Note: the PDK is modified. The flow below ran on ASAP7 with modified .lib files, in which the cells' delays, pin capacitances and power were randomly rescaled. The results are therefore not those of the original ASAP7. The other PDK files (.lef, .gds, wire RC) are unchanged.

File: src/rtl/task_dispatch.sv
`default_nettype none
// ============================================================================
// Module   : task_dispatch (with task_dispatch_pkg)
// Purpose  : Buffers ready tasks from the task queue and hands them to a core
//            on a type-matched dequeue. It also tracks busy threads, drops
//            aborted tasks and relays core start/finish notifications to the
//            commit queue.
// Revision : 1.0 - initial release
// ============================================================================

package task_dispatch_pkg;
  localparam int LOG_CQ_SLICE_SIZE = 4;

  typedef logic [3:0]                   task_type_t;
  typedef logic [LOG_CQ_SLICE_SIZE-1:0] cq_slice_slot_t;
  typedef logic [1:0]                   thread_id_t;
  typedef logic [2:0]                   child_id_t;

  typedef struct packed {
    task_type_t  ttype;
    logic [31:0] args;
  } task_t;
endpackage

module task_dispatch
  import task_dispatch_pkg::*;
#(
  parameter int TILE_ID   = 0,
  parameter int CORE_ID   = 0,
  parameter int DEPTH     = 4,
  parameter int N_THREADS = 2
) (
  input  logic                            clk,
  input  logic                            rstn,
  // upstream task queue
  input  logic                            tq_valid,
  output logic                            tq_ready,
  input  task_t                           tq_task,
  input  cq_slice_slot_t                  tq_slot,
  // core dequeue
  input  logic                            task_arvalid,
  input  task_type_t                      task_araddr,
  output logic                            task_rvalid,
  output task_t                           task_rdata,
  output cq_slice_slot_t                  task_rslot,
  output thread_id_t                      task_rthread,
  // core start notification
  input  logic                            start_task_valid,
  output logic                            start_task_ready,
  input  cq_slice_slot_t                  start_task_slot,
  // core finish notification
  input  logic                            finish_task_valid,
  output logic                            finish_task_ready,
  input  cq_slice_slot_t                  finish_task_slot,
  input  thread_id_t                      finish_task_thread,
  input  child_id_t                       finish_task_num_children,
  input  logic                            finish_task_undo_log_write,
  // commit queue side
  output logic                            cq_finish_valid,
  input  logic                            cq_finish_ready,
  output cq_slice_slot_t                  cq_finish_slot,
  output thread_id_t                      cq_finish_thread,
  output child_id_t                       cq_finish_num_children,
  output logic                            cq_finish_undo_log_write,
  output logic                            cq_start_valid,
  output cq_slice_slot_t                  cq_start_slot,
  // abort vector and statistics
  input  logic [2**LOG_CQ_SLICE_SIZE-1:0] task_aborted,
  output logic [31:0]                     stat_issued,
  output logic [31:0]                     stat_dropped
);

  localparam int PTR_W = (DEPTH > 1) ? $clog2(DEPTH) : 1;
  localparam logic [PTR_W:0] FULL_COUNT = (PTR_W+1)'(DEPTH);

  localparam logic [0:0] S_IDLE = 1'b0;
  localparam logic [0:0] S_ACK  = 1'b1;

  // Reject parameterisations the pointer/thread logic cannot support.
  if ((DEPTH < 2) || ((DEPTH & (DEPTH - 1)) != 0) ||
      (N_THREADS < 1) || (N_THREADS > 2**$bits(thread_id_t)) ||
      (TILE_ID < 0) || (CORE_ID < 0)) begin : g_param_check
    $error("task_dispatch: illegal parameter set");
  end

  // Ready-task buffer storage and bookkeeping.
  task_t          fifo_task [DEPTH];
  cq_slice_slot_t fifo_slot [DEPTH];
  logic [PTR_W-1:0] rd_ptr;
  logic [PTR_W-1:0] wr_ptr;
  logic [PTR_W:0]   count;
  logic             full;
  logic             empty;
  logic             head_aborted;
  logic             push;
  logic             pop;
  logic             issue;
  logic             drop;

  // Thread tracking.
  logic [N_THREADS-1:0] busy;
  logic [N_THREADS-1:0] alloc_mask;
  logic [N_THREADS-1:0] free_mask;
  logic                 free_exists;
  thread_id_t           alloc_thread;
  logic                 finish_hs;

  // Start handshake FSM.
  logic [0:0]     state;
  logic [0:0]     state_next;
  cq_slice_slot_t start_slot_q;

  assign full         = (count == FULL_COUNT);
  assign empty        = (count == '0);
  assign tq_ready     = !full;
  assign task_rdata   = fifo_task[rd_ptr];
  assign task_rslot   = fifo_slot[rd_ptr];
  assign head_aborted = task_aborted[task_rslot];

  assign task_rvalid  = task_arvalid && !empty && (task_rdata.ttype == task_araddr) &&
                        !head_aborted && free_exists;
  assign task_rthread = alloc_thread;
  assign issue        = task_arvalid && task_rvalid;
  assign drop         = !empty && head_aborted;
  assign pop          = issue || drop;
  // A full buffer still takes the incoming entry when the head leaves this cycle.
  assign push         = tq_valid && (!full || pop);

  // Pick the lowest-index free thread from the current (pre-update) bitmap.
  always_comb begin
    free_exists  = 1'b0;
    alloc_thread = '0;
    for (int i = N_THREADS - 1; i >= 0; i--) begin
      if (!busy[i]) begin
        free_exists  = 1'b1;
        alloc_thread = thread_id_t'(i);
      end
    end
  end

  // Per-thread set/clear masks; a finish only clears a thread that is really busy.
  always_comb begin
    alloc_mask = '0;
    free_mask  = '0;
    for (int i = 0; i < N_THREADS; i++) begin
      alloc_mask[i] = issue && (alloc_thread == thread_id_t'(i));
      free_mask[i]  = finish_hs && (finish_task_thread == thread_id_t'(i)) && busy[i];
    end
  end

  // Buffer payload storage; needs no reset because count gates every read.
  always_ff @(posedge clk) begin
    if (push) begin
      fifo_task[wr_ptr] <= tq_task;
      fifo_slot[wr_ptr] <= tq_slot;
    end
  end

  // Buffer pointers and occupancy.
  always_ff @(posedge clk or negedge rstn) begin
    if (!rstn) begin
      rd_ptr <= '0;
      wr_ptr <= '0;
      count  <= '0;
    end else begin
      if (push) wr_ptr <= wr_ptr + 1'b1;
      if (pop)  rd_ptr <= rd_ptr + 1'b1;
      case ({push, pop})
        2'b10:   count <= count + 1'b1;
        2'b01:   count <= count - 1'b1;
        default: count <= count;
      endcase
    end
  end

  // Busy-thread bitmap: frees from a finish take effect the cycle after it.
  always_ff @(posedge clk or negedge rstn) begin
    if (!rstn) begin
      busy <= '0;
    end else begin
      busy <= (busy & ~free_mask) | alloc_mask;
    end
  end

  // Issue and drop counters, wrapping naturally at 2**32.
  always_ff @(posedge clk or negedge rstn) begin
    if (!rstn) begin
      stat_issued  <= '0;
      stat_dropped <= '0;
    end else begin
      if (issue) stat_issued  <= stat_issued + 32'd1;
      if (drop)  stat_dropped <= stat_dropped + 32'd1;
    end
  end

  assign finish_task_ready = !cq_finish_valid || cq_finish_ready;
  assign finish_hs         = finish_task_valid && finish_task_ready;

  // One-entry finish register toward the commit queue.
  always_ff @(posedge clk or negedge rstn) begin
    if (!rstn) begin
      cq_finish_valid          <= 1'b0;
      cq_finish_slot           <= '0;
      cq_finish_thread         <= '0;
      cq_finish_num_children   <= '0;
      cq_finish_undo_log_write <= 1'b0;
    end else if (finish_hs) begin
      cq_finish_valid          <= 1'b1;
      cq_finish_slot           <= finish_task_slot;
      cq_finish_thread         <= finish_task_thread;
      cq_finish_num_children   <= finish_task_num_children;
      cq_finish_undo_log_write <= finish_task_undo_log_write;
    end else if (cq_finish_ready) begin
      cq_finish_valid          <= 1'b0;
    end
  end

`ifdef DEBUG
  // Flag finishes that name a thread that was never issued.
  always_ff @(posedge clk) begin
    if (finish_hs && (free_mask == '0)) begin
      $display("task_dispatch[tile %0d core %0d]: finish for idle thread %0d",
               TILE_ID, CORE_ID, finish_task_thread);
    end
  end
`endif

  // Start FSM state register.
  always_ff @(posedge clk or negedge rstn) begin
    if (!rstn) begin
      state <= S_IDLE;
    end else begin
      state <= state_next;
    end
  end

  // Start FSM next state: acknowledge lasts exactly one cycle.
  always_comb begin
    state_next = state;
    case (state)
      S_IDLE:  if (start_task_valid) state_next = S_ACK;
      S_ACK:   state_next = S_IDLE;
      default: state_next = S_IDLE;
    endcase
  end

  // Capture the start slot while idle so it is stable during the ack cycle.
  always_ff @(posedge clk or negedge rstn) begin
    if (!rstn) begin
      start_slot_q <= '0;
    end else if ((state == S_IDLE) && start_task_valid) begin
      start_slot_q <= start_task_slot;
    end
  end

  // Start FSM outputs.
  always_comb begin
    start_task_ready = (state == S_ACK);
    cq_start_valid   = (state == S_ACK);
    cq_start_slot    = start_slot_q;
  end

endmodule
`default_nettype wire

File: config.mk
export PLATFORM = asap7
export DESIGN_NAME = task_dispatch
export DESIGN_NICKNAME = d
export VERILOG_FILES = /design/src/rtl/task_dispatch.sv
export SDC_FILE = /design/constraint.sdc
export NUM_CORES = 1
export LEC_CHECK = 0
export ABC_AREA = 1
export BUFFER_PORTS_ARGS = -buffer_cell BUFx4_ASAP7_75t_R
export CORE_AREA = 2 2 27 27.2
export CORNER = WC
export DETAILED_ROUTE_END_ITERATION = 6
export DIE_AREA = 0 0 29 29.2
export SLEW_MARGIN = 20
export SYNTH_ARGS = -nofsm -noshare
export SYNTH_HDL_FRONTEND = slang
export SYNTH_SLANG_ARGS = --single-unit
export WC_NLDM_LIB_FILES = /design/modified/asap7sc7p5t_AO_RVT_SS_nldm_211120.lib /design/modified/asap7sc7p5t_INVBUF_RVT_SS_nldm_220122.lib /design/modified/asap7sc7p5t_OA_RVT_SS_nldm_211120.lib /design/modified/asap7sc7p5t_SIMPLE_RVT_SS_nldm_211120.lib /design/modified/asap7sc7p5t_SEQ_RVT_SS_nldm_220123.lib
File: constraint.sdc
# times in ps, capacitances in fF
create_clock -name clk -period 1631 [get_ports clk]
set_clock_uncertainty 20 [all_clocks]
set_input_delay 407.75 -clock clk [delete_from_list [all_inputs] [get_ports clk]]
set_output_delay 407.75 -clock clk [all_outputs]
set_load 0.5 [all_outputs]
File: asap7_excerpts/config.mk
# Some lines of asap7/config.mk
# A value set with ?= is a default, which the design's own settings replace.
export DONT_USE_CELLS          = *x1p*_ASAP7* *xp*_ASAP7*
export DONT_USE_CELLS          += SDF* ICG*
export PLACE_DENSITY ?= 0.60
export MIN_ROUTING_LAYER       ?= M2
export MIN_CLK_ROUTING_LAYER   ?= M4
export MAX_ROUTING_LAYER       ?= M7
File: asap7_excerpts/tech.lef
# Some lines of asap7/lef/asap7_tech_1x_201209.lef
LAYER M1
  TYPE ROUTING ;
  DIRECTION VERTICAL ;
  PITCH 0.036 ;
  WIDTH 0.018 ;
END M1
LAYER M2
  TYPE ROUTING ;
  DIRECTION HORIZONTAL ;
  WIDTH 0.018 ;
  PITCH 0.045 0.036 ;
END M2
LAYER M3
  TYPE ROUTING ;
  DIRECTION VERTICAL ;
  PITCH 0.036 ;
  WIDTH 0.018 ;
END M3
LAYER M4
  TYPE ROUTING ;
  DIRECTION HORIZONTAL ;
  PITCH 0.048 ;
  WIDTH 0.024 ;
END M4
LAYER M5
  TYPE ROUTING ;
  DIRECTION VERTICAL ;
  PITCH 0.048 ;
  WIDTH 0.024 ;
END M5
LAYER M6
  TYPE ROUTING ;
  DIRECTION HORIZONTAL ;
  PITCH 0.064 ;
  WIDTH 0.032 ;
END M6
LAYER M7
  TYPE ROUTING ;
  DIRECTION VERTICAL ;
  PITCH 0.064 ;
  WIDTH 0.032 ;
  TYPE ROUTING ;
  DIRECTION VERTICAL ;
END M7
# Some lines of asap7/lef/asap7sc7p5t_28_R_1x_220121a.lef
SITE asap7sc7p5t
  CLASS CORE ;
  SIZE 0.054 BY 0.270 ;
END asap7sc7p5t
File: asap7_excerpts/setRC.tcl
# Some lines of asap7/setRC.tcl
# Resistance in kohm and capacitance in fF, per um of wire. Final timing uses extracted values instead.
set_layer_rc -layer M2 -resistance 4.62311E-02 -capacitance 1.84542E-01
set_layer_rc -layer M3 -resistance 3.63251E-02 -capacitance 1.53955E-01
set_layer_rc -layer M4 -resistance 2.03083E-02 -capacitance 1.89434E-01
set_layer_rc -layer M5 -resistance 1.93005E-02 -capacitance 1.71593E-01
set_layer_rc -layer M6 -resistance 1.18619E-02 -capacitance 1.76146E-01
set_layer_rc -layer M7 -resistance 1.25311E-02 -capacitance 1.47030E-01
set_wire_rc -signal -resistance 3.23151E-02 -capacitance 1.73323E-01
set_wire_rc -clock -resistance 5.13971E-02 -capacitance 1.44549E-01
File: asap7_excerpts/modified/cells.lib
/* Modified .lib (not the original ASAP7 values) */
/* An excerpt, not the whole library; the values are the modified ones that the flow read. Cells:
   for some kinds of gate, the type with the most instances after synthesis of run 1. It also covers
   part of the worst setup path after synthesis of run 1. Delay tables are given for some arcs of
   that path, cut to the rows and columns near its slews and loads. Of an arc's conditions, only
   those that set its delay on the path are kept. The other tables are samples, cut to their first
   index points. All files have the units and conditions of the first. Everything else is left out.
   */
/* /design/modified/asap7sc7p5t_AO_RVT_SS_nldm_211120.lib (modified) */
library (asap7sc7p5t_AO_RVT_SS_nldm_211120) {
  delay_model : table_lookup;
  capacitive_load_unit (1,ff);
  leakage_power_unit : "1pW";
  time_unit : "1ps";
  voltage_unit : "1V";
  nom_voltage : 0.63;
  lu_table_template (delay_template_7x7_x1) {
    variable_1 : input_net_transition;
    variable_2 : total_output_net_capacitance;
  }
  power_lut_template (power_template_7x7_x1) {
    variable_1 : input_transition_time;
    variable_2 : total_output_net_capacitance;
  }
  cell (AO21x1_ASAP7_75t_R) {
    area : 0.08748;
    leakage_power () {
      value : 781.829;
    }
    pin (Y) {
      direction : output;
      function : "(A1 * A2) + (B)";
      max_capacitance : 46.08;
      internal_power () {
        related_pin : "B";
        when : "(!A1 * !A2)";
        rise_power (power_template_7x7_x1) {
          index_1 ("5, 10, 20");
          index_2 ("0.72, 1.44");
          values ( \
            "0.138713, 0.143264", \
            "0.134695, 0.139422", \
            "0.127308, 0.13149" \
          );
        }
      }
    }
    pin (A1) {
      direction : input;
      capacitance : 0.596827;
    }
    pin (A2) {
      direction : input;
      capacitance : 0.612772;
    }
    pin (B) {
      direction : input;
      capacitance : 0.613804;
    }
  }
  cell (AOI21x1_ASAP7_75t_R) {
    area : 0.11664;
    pin (Y) {
      direction : output;
      function : "(!A1 * !B) + (!A2 * !B)";
      max_capacitance : 23.04;
      timing () {
        related_pin : "B";
        timing_sense : negative_unate;
        timing_type : combinational;
        when : "(A1 * !A2)";
        cell_fall (delay_template_7x7_x1) {
          index_1 ("5, 10, 20");
          index_2 ("0.72, 1.44");
          values ( \
            "8.40694, 11.0376", \
            "10.1477, 12.7137", \
            "13.368, 16.2848" \
          );
        }
      }
    }
    pin (A1) {
      direction : input;
      capacitance : 1.19416;
    }
    pin (A2) {
      direction : input;
      capacitance : 1.02701;
    }
    pin (B) {
      direction : input;
      capacitance : 1.23697;
    }
  }
}
/* /design/modified/asap7sc7p5t_INVBUF_RVT_SS_nldm_220122.lib (modified) */
library (asap7sc7p5t_INVBUF_RVT_SS_nldm_211120) {
  lu_table_template (delay_template_7x7_x1) {
    variable_1 : input_net_transition;
    variable_2 : total_output_net_capacitance;
  }
  cell (BUFx2_ASAP7_75t_R) {
    area : 0.0729;
    leakage_power () {
      value : 735.501;
    }
    pin (Y) {
      direction : output;
      function : "A";
      max_capacitance : 92.16;
      timing () {
        related_pin : "A";
        timing_sense : positive_unate;
        timing_type : combinational;
        cell_rise (delay_template_7x7_x1) {
          index_1 ("40, 80, 160");
          index_2 ("5.76, 11.52, 23.04");
          values ( \
            "60.459, 82.2283, 125.53", \
            "72.7059, 94.6287, 137.789", \
            "89.6064, 111.661, 154.812" \
          );
        }
      }
    }
    pin (A) {
      direction : input;
      capacitance : 0.602735;
    }
  }
  cell (INVx1_ASAP7_75t_R) {
    area : 0.04374;
    leakage_power () {
      value : 297.006;
    }
    pin (Y) {
      direction : output;
      function : "!A";
      max_capacitance : 46.08;
      timing () {
        related_pin : "A";
        timing_sense : negative_unate;
        timing_type : combinational;
        cell_rise (delay_template_7x7_x1) {
          index_1 ("5, 10, 20");
          index_2 ("0.72, 1.44, 2.88");
          values ( \
            "8.84307, 13.0147, 21.252", \
            "10.4179, 14.6183, 22.8651", \
            "13.5369, 17.8256, 26.0909" \
          );
        }
      }
    }
    pin (A) {
      direction : input;
      capacitance : 0.665581;
    }
  }
}
/* /design/modified/asap7sc7p5t_OA_RVT_SS_nldm_211120.lib (modified) */
library (asap7sc7p5t_OA_RVT_SS_nldm_211120) {
  lu_table_template (delay_template_7x7_x1) {
    variable_1 : input_net_transition;
    variable_2 : total_output_net_capacitance;
  }
  cell (OA21x2_ASAP7_75t_R) {
    area : 0.10206;
    leakage_power () {
      value : 1322.71;
    }
    pin (Y) {
      direction : output;
      function : "(A1 * B) + (A2 * B)";
      max_capacitance : 92.16;
    }
    pin (A1) {
      direction : input;
      capacitance : 0.559175;
    }
    pin (A2) {
      direction : input;
      capacitance : 0.591787;
    }
    pin (B) {
      direction : input;
      capacitance : 0.579453;
    }
  }
  cell (OAI21x1_ASAP7_75t_R) {
    area : 0.11664;
    pin (Y) {
      direction : output;
      function : "(!A1 * !A2) + (!B)";
      max_capacitance : 46.08;
      timing () {
        related_pin : "A1";
        timing_sense : negative_unate;
        timing_type : combinational;
        cell_rise (delay_template_7x7_x1) {
          index_1 ("20, 40, 80");
          index_2 ("0.72, 1.44, 2.88, 5.76");
          values ( \
            "23.2626, 28.8148, 39.8723, 61.649", \
            "29.6211, 36.2111, 47.1495, 69.0882", \
            "37.9088, 46.4411, 61.2153, 84.9636" \
          );
        }
      }
    }
    pin (A1) {
      direction : input;
      capacitance : 1.12078;
    }
    pin (A2) {
      direction : input;
      capacitance : 0.95306;
    }
    pin (B) {
      direction : input;
      capacitance : 1.27264;
    }
  }
}
/* /design/modified/asap7sc7p5t_SIMPLE_RVT_SS_nldm_211120.lib (modified) */
library (asap7sc7p5t_SIMPLE_RVT_SS_nldm_211120) {
  lu_table_template (delay_template_7x7_x1) {
    variable_1 : input_net_transition;
    variable_2 : total_output_net_capacitance;
  }
  power_lut_template (power_template_7x7_x1) {
    variable_1 : input_transition_time;
    variable_2 : total_output_net_capacitance;
  }
  cell (AND3x1_ASAP7_75t_R) {
    area : 0.08748;
    leakage_power () {
      value : 995.148;
    }
    pin (Y) {
      direction : output;
      function : "(A * B * C)";
      max_capacitance : 46.08;
      timing () {
        related_pin : "A";
        timing_sense : positive_unate;
        timing_type : combinational;
        cell_rise (delay_template_7x7_x1) {
          index_1 ("40, 80, 160");
          index_2 ("1.44, 2.88");
          values ( \
            "50.0203, 60.6569", \
            "59.5561, 70.4975", \
            "73.1888, 84.3443" \
          );
        }
      }
      internal_power () {
        related_pin : "C";
        rise_power (power_template_7x7_x1) {
          index_1 ("5, 10, 20");
          index_2 ("0.72, 1.44");
          values ( \
            "0.0904635, 0.0938252", \
            "0.0883046, 0.0915916", \
            "0.0852973, 0.0883762" \
          );
        }
      }
    }
    pin (A) {
      direction : input;
      capacitance : 0.576101;
    }
    pin (B) {
      direction : input;
      capacitance : 0.53669;
    }
    pin (C) {
      direction : input;
      capacitance : 0.53586;
    }
  }
  cell (NAND2x1_ASAP7_75t_R) {
    area : 0.08748;
    leakage_power () {
      value : 632.338;
    }
    pin (Y) {
      direction : output;
      function : "(!A) + (!B)";
      max_capacitance : 46.08;
      timing () {
        related_pin : "A";
        timing_sense : negative_unate;
        timing_type : combinational;
        cell_rise (delay_template_7x7_x1) {
          index_1 ("5, 10");
          index_2 ("0.72, 1.44, 2.88");
          values ( \
            "20.0779, 26.4444, 38.909", \
            "22.2834, 28.7045, 41.2208" \
          );
        }
      }
    }
    pin (A) {
      direction : input;
      capacitance : 0.850907;
    }
    pin (B) {
      direction : input;
      capacitance : 0.850488;
    }
  }
  cell (NOR2x1_ASAP7_75t_R) {
    area : 0.08748;
    leakage_power () {
      value : 527.487;
    }
    pin (Y) {
      direction : output;
      function : "(!A * !B)";
      max_capacitance : 46.08;
      timing () {
        related_pin : "A";
        timing_sense : negative_unate;
        timing_type : combinational;
        cell_rise (delay_template_7x7_x1) {
          index_1 ("5, 10");
          index_2 ("0.72, 1.44, 2.88");
          values ( \
            "17.5703, 23.4294, 35.0198", \
            "19.6268, 25.5294, 37.1674" \
          );
        }
      }
    }
    pin (A) {
      direction : input;
      capacitance : 1.21286;
    }
    pin (B) {
      direction : input;
      capacitance : 1.23279;
    }
  }
  cell (OR2x2_ASAP7_75t_R) {
    area : 0.08748;
    leakage_power () {
      value : 956.179;
    }
    pin (Y) {
      direction : output;
      function : "(A) + (B)";
      max_capacitance : 92.16;
      timing () {
        related_pin : "A";
        timing_sense : positive_unate;
        timing_type : combinational;
        cell_rise (delay_template_7x7_x1) {
          index_1 ("5, 10, 20");
          index_2 ("1.44, 2.88");
          values ( \
            "36.3114, 43.6975", \
            "38.9327, 46.3118", \
            "43.8993, 51.2594" \
          );
        }
      }
    }
    pin (A) {
      direction : input;
      capacitance : 0.449382;
    }
    pin (B) {
      direction : input;
      capacitance : 0.46248;
    }
  }
  cell (TIEHIx1_ASAP7_75t_R) {
    area : 0.04374;
    leakage_power () {
      value : 0.609401;
    }
    pin (H) {
      direction : output;
      function : "1";
    }
  }
  cell (XOR2x2_ASAP7_75t_R) {
    area : 0.16038;
    leakage_power () {
      value : 1184.95;
    }
    pin (Y) {
      direction : output;
      function : "(A * !B) + (!A * B)";
      max_capacitance : 92.16;
      timing () {
        related_pin : "A";
        timing_sense : positive_unate;
        timing_type : combinational;
        when : "!B";
        cell_rise (delay_template_7x7_x1) {
          index_1 ("5, 10");
          index_2 ("1.44, 2.88, 5.76");
          values ( \
            "31.4247, 37.2331, 47.2408", \
            "32.8103, 38.6063, 48.607" \
          );
        }
      }
    }
    pin (A) {
      direction : input;
      capacitance : 0.889618;
    }
    pin (B) {
      direction : input;
      capacitance : 0.946214;
    }
  }
}
/* /design/modified/asap7sc7p5t_SEQ_RVT_SS_nldm_220123.lib (modified) */
library (asap7sc7p5t_SEQ_RVT_SS_nldm_220123) {
  lu_table_template (delay_template_7x7) {
    variable_1 : input_net_transition;
    variable_2 : total_output_net_capacitance;
  }
  power_lut_template (passive_power_template_7x1) {
    variable_1 : input_transition_time;
  }
  cell (DFFHQNx1_ASAP7_75t_R) {
    area : 0.2916;
    leakage_power () {
      value : 2140.8;
    }
    pin (QN) {
      direction : output;
      function : "IQN";
      max_capacitance : 46.08;
      timing () {
        related_pin : "CLK";
        timing_sense : non_unate;
        timing_type : rising_edge;
        cell_rise (delay_template_7x7) {
          index_1 ("5, 10, 20");
          index_2 ("0.72, 1.44");
          values ( \
            "58.5595, 65.0545", \
            "60.0954, 66.586", \
            "63.2236, 69.71" \
          );
        }
      }
    }
    pin (CLK) {
      direction : input;
      capacitance : 0.535966;
      internal_power () {
        when : "(!D * !QN)";
        fall_power (passive_power_template_7x1) {
          index_1 ("5, 10");
          values ( \
            "0.731109, 0.727702" \
          );
        }
      }
    }
    pin (D) {
      direction : input;
      capacitance : 0.629671;
    }
    ff (IQN,IQNN) {
      clocked_on : "CLK";
      next_state : "!D";
    }
  }
}
(results with the modified .lib)
The excerpt's cells in the synthesized netlist of run 1
{ "synth_cells_by_type": {"columns": ["lib_cell", "n", "total_area_um2"], "rows": [
  ["INVx1", 278, 12.160],
  ["AND3x1", 227, 19.858],
  ["AO21x1", 202, 17.671],
  ["DFFHQNx1", 160, 46.656],
  ["OA21x2", 140, 14.288],
  ["NOR2x1", 60, 5.249],
  ["BUFx2", 59, 4.301],
  ["XOR2x2", 56, 8.981],
  ["NAND2x1", 49, 4.287],
  ["AOI21x1", 40, 4.666],
  ["OAI21x1", 11, 1.283],
  ["OR2x2", 2, 0.175],
  ["TIEHIx1", 1, 0.044],
  ["types not in the excerpt (22)", 199, 46.087],
  ["total", 1484, 185.705]
]} }

Worst setup path after synthesis of run 1, arc by arc
OpenSTA, ideal clock, no wires.
{ "synth_launch": {"path_kind": "input to output", "input_arrival_ps": 407.8} }
{ "synth_arcs": {"columns": ["lib_cell", "arc", "edge_in_out", "input_transition_ps", "load_cap_fF", "cell_delay_ps"], "rows": [
  ["INVx1", "A->Y", "fall->rise", 0.0, 1.24, 10.2],
  ["AOI21x1", "B->Y", "rise->fall", 18.7, 1.11, 14.5],
  ["OAI21x1", "A1->Y", "fall->rise", 38.5, 1.18, 33.3],
  ["AOI21x1", "A1->Y", "rise->fall", 41.2, 1.11, 22.2],
  ["OAI21x1", "A1->Y", "fall->rise", 23.9, 5.57, 61.7],
  ["AND3x1", "A->Y", "rise->rise", 106.5, 2.27, 70.4],
  ["BUFx2", "A->Y", "rise->rise", 44.8, 6.00, 62.8],
  ["BUFx2", "A->Y", "rise->rise", 56.5, 5.95, 66.2]
]} }
{ "synth_path_end": {"arrival_time_ps": 749.2, "required_time_ps": 1203.2, "setup_slack_ps": 454.1} }

(results with the modified .lib)
==> results of run 1 <==
[worst max path at each step]
stage | start | end | cells past startpoint
after floorplan | task_aborted[3] | task_rvalid | 8
after global placement | rd_ptr[0] | fifo_task[0][26] | 15
after detailed placement | rd_ptr[0] | fifo_task[0][16] | 15
after CTS | rd_ptr[0] | task_rvalid | 10
after global routing | rd_ptr[0] | task_rvalid | 10
final | rd_ptr[0] | task_rvalid | 10
[cell usage after synthesis (2+ instances only)]
master	instances	area share [%]
DFFASRHQNx1_ASAP7_75t_R	89	18
BUFx4f_ASAP7_75t_R	2	0.13
NAND3x1_ASAP7_75t_R	3	0.26
AND2x2_ASAP7_75t_R	32	1.5
XOR2x2_ASAP7_75t_R	56	4.8
NAND2x1_ASAP7_75t_R	49	2.3
DFFHQNx1_ASAP7_75t_R	160	25
INVx2_ASAP7_75t_R	3	0.094
BUFx2_ASAP7_75t_R	59	2.3
NOR2x1_ASAP7_75t_R	60	2.8
AOI211x1_ASAP7_75t_R	2	0.19
AND3x1_ASAP7_75t_R	227	11
OA21x2_ASAP7_75t_R	140	7.7
AOI21x1_ASAP7_75t_R	40	2.5
AOI22x1_ASAP7_75t_R	5	0.39
BUFx5_ASAP7_75t_R	6	0.38
OR2x2_ASAP7_75t_R	2	0.094
NAND2x2_ASAP7_75t_R	6	0.47
AND5x1_ASAP7_75t_R	6	0.38
BUFx6f_ASAP7_75t_R	2	0.16
OAI21x1_ASAP7_75t_R	11	0.69
BUFx3_ASAP7_75t_R	15	0.71
INVx1_ASAP7_75t_R	278	6.5
AND4x1_ASAP7_75t_R	17	0.93
AO21x1_ASAP7_75t_R	202	9.5
XNOR2x2_ASAP7_75t_R	3	0.26
[placed cells by master, fill, tap and decap left out, types with 3 or more instances in the layout]
master                   instances
AND2x2_ASAP7_75t_R              32
AND3x1_ASAP7_75t_R             227
AND4x1_ASAP7_75t_R              17
AND5x1_ASAP7_75t_R               6
AO21x1_ASAP7_75t_R             202
AOI21x1_ASAP7_75t_R             40
AOI22x1_ASAP7_75t_R              5
BUFx10_ASAP7_75t_R               3
BUFx16f_ASAP7_75t_R             15
BUFx2_ASAP7_75t_R               14
BUFx3_ASAP7_75t_R                6
BUFx4_ASAP7_75t_R              204
BUFx6f_ASAP7_75t_R               4
BUFx8_ASAP7_75t_R                3
DFFASRHQNx1_ASAP7_75t_R         89
DFFHQNx1_ASAP7_75t_R           160
INVx1_ASAP7_75t_R              278
INVx3_ASAP7_75t_R                5
NAND2x1_ASAP7_75t_R             49
NAND2x2_ASAP7_75t_R              6
NAND3x1_ASAP7_75t_R              3
NOR2x1_ASAP7_75t_R              60
OA21x2_ASAP7_75t_R             140
OAI21x1_ASAP7_75t_R             11
TIEHIx1_ASAP7_75t_R             89
XNOR2x2_ASAP7_75t_R              3
XOR2x2_ASAP7_75t_R              56
[routing by layer]
layer / GRT usage (%) / part of all wire (%) / vias up
M7: 0 / 0 / -
M6: 0 / 0 / 0
M5: 1.55 / 4.0 / 4
M4: 2.57 / 13 / 111
M3: 11.1 / 42 / 812
M2: 16.0 / 41 / 7295
M1: - / - / 5207
[critical path, cell delays in order, from the launching register on]
cell and delay (ps):
DFFASRHQNx1_ASAP7_75t_R 164, INVx2_ASAP7_75t_R 106, BUFx2_ASAP7_75t_R 145, AOI21x1_ASAP7_75t_R 43, AOI22x1_ASAP7_75t_R 91, INVx1_ASAP7_75t_R 56, OAI21x1_ASAP7_75t_R 29, AOI21x1_ASAP7_75t_R 22
OAI21x1_ASAP7_75t_R 68, AND3x1_ASAP7_75t_R 70, BUFx4_ASAP7_75t_R 50
[cell families after synthesis]
family	count (synthesis)	share of synthesized area [%]
AO/OA/AOI/OAI	404	21.4
XOR/XNOR	59	5.10
buffers and inverters	367	10.6
flip-flops	249	43.3
other	2	0.0471
AND/OR/NAND/NOR	403	19.6
[where the power goes]
| part | internal, mW | switching, mW |
|---|---|---|
| Clock | 0.0752 | 0.0575 |
| Sequential | 0.361 | 0.0325 |
| Combinational | 0.296 | 0.211 |
| Total | 0.732 | 0.301 |
[flip-flops by register name, summed over array words and instances (netlist names), 3 cells and up]
name / count
count: 3
cq_finish_num_children: 3
cq_finish_slot: 4
cq_start_slot: 4
fifo_slot: 16
fifo_task: 144
stat_dropped: 32
stat_issued: 32
[final cells by class]
class                   count  share of cell area [%]
clock buffers              19                    2.21
clock inverters             6                   0.327
inverters                 281                    5.65
multi-input cells         866                    39.2
flip-flops and latches    249                    36.8
well taps                 184                    2.45
tie cells                  90                    1.80
repair buffers            236                    11.6
==> results.md, run 1 <==
* Average instance area after synthesis at between 0.1 and 0.15 um2
* Total non-filler cell area in the finished layout at 219 um2
* CP Class: register to primary output
* Post-CTS clock slew at the launch and capture registers of the worst setup and hold paths at roughly 31 ps
* Placed Instances at ~1900
* Post-synthesis to final-layout area growth at 17.7%
* Initial Util at 30.0%
* Reg2Reg Launch Point: rd_ptr[0]
* Total Nets Final at approximately 1800
* Ratio of cells with drive above 1 in the final layout at roughly 29%
* Type of element launching the critical path: register
* Number of core rows at 92
* Launch instance of the worst min-delay path: stat_dropped[17]
* Sort of element at the end of the critical path: primary output
* Max_cap viols at 0
* Worst min path class: register to register
* Post-CTS Resized at 0
* Overall overflow remaining after global route at 0
* Remaining antenna violation count at 0
* Async set or reset register ratio after synthesis at a little over a third
* Count of boundary I/O pins at 207
* # H-tree levels at 1
* Transition time at the pin with the least slew margin at 234 ps
* Quantity of hold-fixing buffers added after cts at 0
* F_max at around 690 MHz
* Worst hold path depth at 1
* Routed length on M4 at about 600 um
* Pin count of the biggest net entering global routing at between 100 and 150
* Post-synthesis cell type count at 35
* Total power per unit cell area at roughly 4700 nW/um2
* Std-Cell Core Area at between 600 and 700 um2
* Cell count of the worst reg-to-reg path at 15
* First DRT Iteration DRCs at 261
* Worst Hold Path EP: stat_dropped[17]
* Tightest slew margin relative to the limit at roughly 27%
* Warnings, synthesis at 1
* Hold slack final at 54.3 ps
* Num CTS Buffers at 15
* Clock Tree Buf Depth at 3
* Wire per inst at ~2.4 um
* Cell area after technology mapping at between 150 and 200 um2
* Final total power at ~1.0 mW
* Area occupied by registers at around 80 um2
* Count of TritonRoute iterations in the first routing pass at 4
* Number of buffers inserted by port buffering at 205
* Status: completed
* Final weighted congestion in routability-driven placement at around 0.57
* First-pass GRT wire length at just under 7 mm
* Via count of the first global-routing pass at roughly 12000
* Syn Inst Count at 1484
* Total vias in the final route at around 13000
* Final design utilization at about a third
* M3 Wirelength at 1.95 mm
* Sum of routed wire length over all layers at 4.67 mm
* Final worst-path cycle share at approximately nine tenths
* End of the worst register-to-register path: fifo_task[0][22]
* Routed length on M2 at slightly below 2 mm
* Die Width at roughly 29 um
* #FFs+latches synth at about 250
* Die height at about 29 um
* Clock sink count at roughly 250
* Total area of multi-input combinational cells at 85.6 um2
* Total leakage power at 1360 nW
* Tot GR Track Use at ~6.3%
* Setup TNS Final at 0 ps
* Post-detailed-placement half-perimeter wirelength at 3.24 mm
* Proportion of synthesized chip area in sequential cells at between 40% and 50%
* R2R Setup Slk at ~240 ps
* Ant. Diodes at 0
* Arrival time worst endpoint at 1020 ps
* Hold Violations, Final at 0
* Largest vdd supply drop at roughly 0.0016 V
* Min Tclk post-route at roughly 1400 ps
* Number of fill cells at around 3000
* Final Worst Setup Slack at roughly 180 ps
* Setup repair after global routing missed its margin: no
* Worst Path Max Fanout at 23
* Final non-filler cell total at between 1500 and 2000
* Worst slack after detailed placement at 272 ps
* Clock insertion delay at the later pin of the skew report at around 150 ps
* Via density per instance at a little under 7
* Post-CTS Setup Repair Bufs at 0
* Leading register cell type out of synthesis: DFFHQNx1_ASAP7_75t_R
* DRC violations left at 0
* Max Slew Vio Count at 0
* Die area at around 850 um2
* Clock tree from TritonCTS: built
* Endpoint required time on the critical path at between 1000 and 1500 ps
* Clock root buffer master: BUFx8_ASAP7_75t_R
* Post-Place Cell Area at ~210 um2
* Number of setup violations in the final report at 0
Power figures use the tool's default switching activity.
==> inputs of run 2 (changes only) <==
==> constraint.sdc (replaced) <==
# times in ps, capacitances in fF
create_clock -name clk -period 1631 [get_ports clk]
set_clock_uncertainty 20 [all_clocks]
set_input_delay 244.65 -clock clk [delete_from_list [all_inputs] [get_ports clk]]
set_output_delay 244.65 -clock clk [all_outputs]
set_load 0.5 [all_outputs]
(results with the modified .lib)
==> results.md, run 2 (synthesis results as in run 1) <==
* Routed length on M2 at 1.95 mm
* Post-synthesis to final-layout area growth at 17.5%
* Number of buffers inserted by port buffering at ~200
* Register name with the most flops: fifo_task
* Area occupied by registers at between 80 and 90 um2
* Most frequent standard cell in the layout excluding fill and tap cells: INVx1_ASAP7_75t_R
* Max_cap viols at 0
* Sort of element at the end of the critical path: primary output
* DRC violations left at 0
* Uppermost layer routed: M6
* Arrival time worst endpoint at approximately 1000 ps
* Leading cell types in the layout, fill and taps excluded: INVx1_ASAP7_75t_R (278), AND3x1_ASAP7_75t_R (227), BUFx4_ASAP7_75t_R (204), AO21x1_ASAP7_75t_R (202), DFFHQNx1_ASAP7_75t_R (160)
* Post-CTS clock slew at the launch and capture registers of the worst setup and hold paths at between 30 and 40 ps
* Final Worst Setup Slack at 369 ps
* Clock Tree Buf Depth at 3
* Ant. Diodes at 0
* Number of flip-flops in the largest register at ~140
* First DRT Iteration DRCs at approximately 340
* Quantity of hold-fixing buffers added after cts at 0
* F_max at between 700 and 800 MHz
* Std-Cell Core Area at 620 um2
* Share of total power in sequential cells at 38.0%
* Number of setup violations in the final report at 0
* Reg2Reg Launch Point: rd_ptr[0]
* Launch instance of the worst min-delay path: stat_dropped[17]
* Setup repair after global routing missed its margin: no
* Pin count of the biggest net entering global routing at approximately 100
* CP Class: register to primary output
* Die height at between 20 and 30 um
* Total power per unit cell area at around 4700 nW/um2
* Total leakage power at around 1400 nW
* Ratio of cells with drive above 1 in the final layout at 28.9%
* Worst min path class: register to register
* Largest registers in the final layout: fifo_task (144), stat_dropped (32), stat_issued (32)
* Total vias in the final route at approximately 13000
* M3 Wirelength at about 2 mm
* Final total power at approximately 1.0 mW
* Number of core rows at between 90 and 100
* Setup TNS Final at 0 ps
* Tot GR Track Use at between 6 and 7%
* Final worst-path cycle share at ~77%
* Sw power at around 300 uW
* First-pass GRT wire length at between 6 and 7 mm
* Via count of the first global-routing pass at ~12000
* Portion of total power attributed to combinational logic at between 40% and 50%
* Post-CTS Setup Repair Bufs at 0
* Max Slew Vio Count at 0
* Remaining antenna violation count at 0
* Count of TritonRoute iterations in the first routing pass at 4
* Min Tclk post-route at ~1300 ps
* Tightest slew margin relative to the limit at between 20% and 30%
* Design internal power at about 730 uW
* Via density per instance at 6.97
* Num CTS Buffers at 15
* Cell count of the worst reg-to-reg path at 15
* Post-Place Cell Area at between 200 and 250 um2
* Wire per inst at between 2 and 2.5 um
* Clock share of power at 13.7%
* Die area at 847 um2
* Clock root buffer master: BUFx8_ASAP7_75t_R
* Transition time at the pin with the least slew margin at 237 ps
* Total non-filler cell area in the finished layout at 218 um2
* Hold Violations, Final at 0
* Total area of multi-input combinational cells at between 80 and 90 um2
* Status: completed
* Sum of routed wire length over all layers at around 4.7 mm
* Worst hold path depth at 1
* Clock tree from TritonCTS: built
* Worst Path Max Fanout at 22
* Setup crit start: rd_ptr[0]
* Endpoint required time on the critical path at about 1400 ps
* Post-CTS Resized at 0
* Net switching fraction of the power at 28.9%
* # H-tree levels at 1
* Overall overflow remaining after global route at 0
* Clock insertion delay at the later pin of the skew report at approximately 150 ps
* Worst slack after detailed placement at around 410 ps
* Total Nets Final at roughly 1800
* Die Width at around 29 um
* Post-detailed-placement half-perimeter wirelength at 3.24 mm
* Routed length on M4 at between 500 and 600 um
* Initial Util at between 20% and 30%
* Clock sink count at about 250
* Number of fill cells at 2893
* Final weighted congestion in routability-driven placement at around 0.57
* Type of element launching the critical path: register
* Count of boundary I/O pins at just over 200
* Largest vdd supply drop at between 0.001 and 0.0015 V
-- run 2: cell types whose count changed in the layout (fill, tap and decap cells not counted), sizes merged --
cell	previous run	this run
INV	286	283
BUF	255	256
-- run 2: power by group through the flow --
stage               combinational [mW]  clock [mW]  sequential [mW]
floorplan                        0.399           0            0.397
CTS                              0.498       0.143            0.393
global placement                 0.495           0            0.400
detailed placement               0.496           0            0.401
global route                     0.524       0.148            0.395
finish                           0.500       0.141            0.392
-- run 2: cell type report --
cell class                 instances  area share (%)
clock inverter                     3           0.214
clock buffer                      23            2.54
inverter                         281            5.66
multi-input combinational        866            39.3
timing repair buffer             233            11.2
sequential                       249            36.9
tie                               90            1.80
tap                              184            2.46
-- run 2: stage by stage --
| step | util [%] | hold WS (ps) | cells |
|---|---|---|---|
| finish | 35.2 | 55.7 | 1929 |
| global route | 35.2 | 61.0 | 1929 |
| CTS | 34.9 | 55.5 | 1923 |
| detailed placement | 34.0 | 55.9 | 1897 |
| global placement | 33.9 | 54.8 | 1895 |
| floorplan | - | 52.7 | 1572 |
-- run 2: metal layers --
| layer | track usage [%] | up-vias |
|---|---|---|
| M6 | 0 | 0 |
| M4 | 2.60 | 108 |
| M3 | 11.1 | 799 |
| M2 | 16.0 | 7322 |
| M1 | - | 5202 |
| M5 | 1.61 | 6 |
| M7 | 0 | - |
-- run 2: path summary, 6_finish.rpt --
path / endpoint / slack (ps)
worst max-delay path: task_rvalid / 369
worst min-delay path: stat_dropped[17] / 56
worst max register to register: fifo_task[0][2] / 378
worst min register to register: stat_dropped[17] / 56
max in group asynchronous: stat_dropped[30] / 1278
min in group asynchronous: cq_start_slot[3] / 88
-- run 2: critical path, stage by stage, from the launching register on --
cell                     delay [ps]
DFFASRHQNx1_ASAP7_75t_R          90
INVx2_ASAP7_75t_R                79
BUFx2_ASAP7_75t_R               134
AOI21x1_ASAP7_75t_R              37
NAND2x1_ASAP7_75t_R              76
AOI21x1_ASAP7_75t_R              34
OAI21x1_ASAP7_75t_R              31
AOI21x1_ASAP7_75t_R              25
OAI21x1_ASAP7_75t_R              66
AND3x1_ASAP7_75t_R               59
BUFx2_ASAP7_75t_R                95
BUFx4_ASAP7_75t_R                89
==> inputs of run 3 (changes only) <==
==> constraint.sdc (replaced) <==
# times in ps, capacitances in fF
create_clock -name clk -period 1127 [get_ports clk]
set_clock_uncertainty 20 [all_clocks]
set_input_delay 169.05 -clock clk [delete_from_list [all_inputs] [get_ports clk]]
set_output_delay 169.05 -clock clk [all_outputs]
set_load 0.5 [all_outputs]
(results with the modified .lib)
==> results.md, run 3 (synthesis results as in run 1) <==
* Post-CTS Setup Repair Bufs at 0
* Worst hold path depth at 3
* Tightest slew margin relative to the limit at approximately 16%
* Number of fill cells at 2939
* Levels on crit path at 10
* Setup repair after global routing missed its margin: no
* Arrival time worst endpoint at about 840 ps
* Min Tclk post-route at 1029 ps
* Endpoint required time on the critical path at between 900 and 1000 ps
* Ant. Diodes at 0
* M3 Wirelength at 1.98 mm
* Quantity of hold-fixing buffers added after cts at 0
* Post-CTS Resized at 0
* Share of total power in sequential cells at 37.4%
* Std-Cell Core Area at 620 um2
* Via count of the first global-routing pass at approximately 12000
* Worst Path Max Fanout at 31
* Clock tree from TritonCTS: built
* Routed length on M4 at ~570 um
* Leading cell types in the layout, fill and taps excluded: INVx1_ASAP7_75t_R (278), AND3x1_ASAP7_75t_R (227), BUFx4_ASAP7_75t_R (204), AO21x1_ASAP7_75t_R (202), DFFHQNx1_ASAP7_75t_R (160)
* Worst path top cell family by delay: buffers and inverters
* # H-tree levels at 1
* Number of flip-flops in the largest register at 144
* Ratio of cells with drive above 1 in the final layout at around 29%
* Post-CTS clock slew at the launch and capture registers of the worst setup and hold paths at about 29 ps
* Max Slew Vio Count at 0
* Final non-filler cell total at just under 2000
* Design internal power at 1.08 mW
* Overall overflow remaining after global route at 0
* Via density per instance at between 6 and 7
* Bufs and invs on worst path at 4
* Pin count of the biggest net entering global routing at ~130
* Library cell contributing the largest single delay on the critical path: BUFx2_ASAP7_75t_R
* Max_cap viols at 0
* Total Nets Final at around 1800
* Final worst-path cycle share at ~90%
* Post-detailed-placement half-perimeter wirelength at 3.22 mm
* Clock Tree Buf Depth at 3
* Num CTS Buffers at 16
* Post-synthesis to final-layout area growth at 17.8%
* Routed length on M2 at between 1.5 and 2 mm
* Net switching fraction of the power at 28.7%
* Remaining antenna violation count at 0
* Largest vdd supply drop at 0.00237 V
* Count of boundary I/O pins at 207
* Register name with the most flops: fifo_task
* Total power per unit cell area at between 6000 and 7000 nW/um2
* DRC violations left at 0
* Sum of routed wire length over all layers at between 4 and 5 mm
* Count of TritonRoute iterations in the first routing pass at 6
* First-pass GRT wire length at 6.88 mm
* Largest registers in the final layout: fifo_task (144), stat_dropped (32), stat_issued (32)
* Sw power at 436 uW
* Clock sink count at approximately 250
* CP Class: register to primary output
* Initial Util at between 20 and 30%
* Worst min path class: input port to register
* Crit path largest cell delay at approximately 130 ps
* Clock share of power at 14.9%
* Die height at between 20 and 30 um
* Type of element launching the critical path: register
* Hold Violations, Final at 0
* F_max at approximately 970 MHz
* Die Width at roughly 29 um
* R2R Setup Slk at 116 ps
* First DRT Iteration DRCs at 238
* Total leakage power at 1360 nW
* Final weighted congestion in routability-driven placement at approximately 0.56
* Clock root buffer master: BUFx8_ASAP7_75t_R
* Status: completed
* Setup TNS Final at 0 ps
* Placed Instances at 1898
* Sort of element at the end of the critical path: primary output
* Portion of total power attributed to combinational logic at 47.7%
* Number of setup violations in the final report at 0
* Transition time at the pin with the least slew margin at 270 ps
* Most frequent standard cell in the layout excluding fill and tap cells: INVx1_ASAP7_75t_R
* Cells along the critical path: INVx3 > BUFx2 > NAND2x1 > AO21x1 > AOI21x1 > INVx1 > AOI211x1 > AND2x2 > AND3x1 > BUFx4
* Total vias in the final route at roughly 13000
* Die area at 847 um2
* Number of core rows at 92
* Wire per inst at 2.40 um
* Tot GR Track Use at between 6 and 7%
* Number of buffers inserted by port buffering at between 200 and 250
* Cell count of the worst reg-to-reg path at 14
* Clock insertion delay at the later pin of the skew report at approximately 160 ps
run 3: changes by cell type in the layout (fill, tap and decap cells not counted), sizes merged:
cell     change
BUF          +1
CKINVDC      +1
INV          -1
run 3: final timing paths:
kind / from / end
worst min register to register: stat_dropped[17] / stat_dropped[17]
min in group asynchronous: rstn / cq_start_slot[1]
worst max register to register: rd_ptr[1] / fifo_task[1][12]
max in group asynchronous: rstn / stat_dropped[28]
worst max-delay path: rd_ptr[1] / task_rvalid
worst min-delay path: cq_finish_ready / cq_finish_valid
run 3: per-layer routing:
| layer | up-vias | global-route usage [%] | part of all wire [%] |
|---|---|---|---|
| M7 | - | 0 | 0 |
| M6 | 0 | 0 | 0 |
| M5 | 2 | 1.55 | 3.9 |
| M4 | 110 | 2.45 | 12 |
| M3 | 807 | 11.3 | 43 |
| M2 | 7282 | 15.6 | 41 |
| M1 | 5206 | - | - |
run 3: area by class of cell:
cell class                 count  area, um2  area share (%)
clock inverter                 3      0.846           0.387
tap                          184       5.37            2.45
inverter                     281       12.3            5.64
tie                           90       3.94            1.80
timing repair buffer         234       24.1            11.0
clock buffer                  23       6.15            2.81
multi-input combinational    866       85.6            39.1
sequential                   249       80.4            36.7
run 3: metrics by stage:
stage | area (um2) | setup WS (ps) | total power [mW] | util (%) | hold slack [ps]
2_1_floorplan | 190 | 330 | 1.15 | - | 52.7
3_3_place_gp | 210 | 87.1 | 1.29 | 34.0 | 54.7
3_5_place_dp | 211 | 78.6 | 1.30 | 34.0 | 56.5
4_1_cts | 218 | 22.8 | 1.52 | 35.1 | 42.9
5_1_grt | 219 | 62.5 | 1.56 | 35.3 | 42.0
6_report | 219 | 98.0 | 1.52 | 35.3 | 49.1
run 3: power by group through the flow:
stage	clock network (mW)	logic, mW	registers, mW
final	0.226	0.725	0.568
after global routing	0.234	0.758	0.572
after global placement	0	0.713	0.579
after floorplan	0	0.577	0.575
after detailed placement	0	0.716	0.579
after CTS	0.228	0.719	0.568
run 3: worst register-to-register path, stage delays in order (launching register included):
cell and delay (ps):
DFFASRHQNx1_ASAP7_75t_R 98, INVx3_ASAP7_75t_R 78, BUFx2_ASAP7_75t_R 147, NAND2x1_ASAP7_75t_R 44, AO21x1_ASAP7_75t_R 55, AOI21x1_ASAP7_75t_R 22
INVx1_ASAP7_75t_R 15, AOI211x1_ASAP7_75t_R 27, NAND2x1_ASAP7_75t_R 37, NAND3x2_ASAP7_75t_R 58, NAND2x2_ASAP7_75t_R 34, AOI21x1_ASAP7_75t_R 63
BUFx10_ASAP7_75t_R 119, AND3x1_ASAP7_75t_R 146, AO21x1_ASAP7_75t_R 25
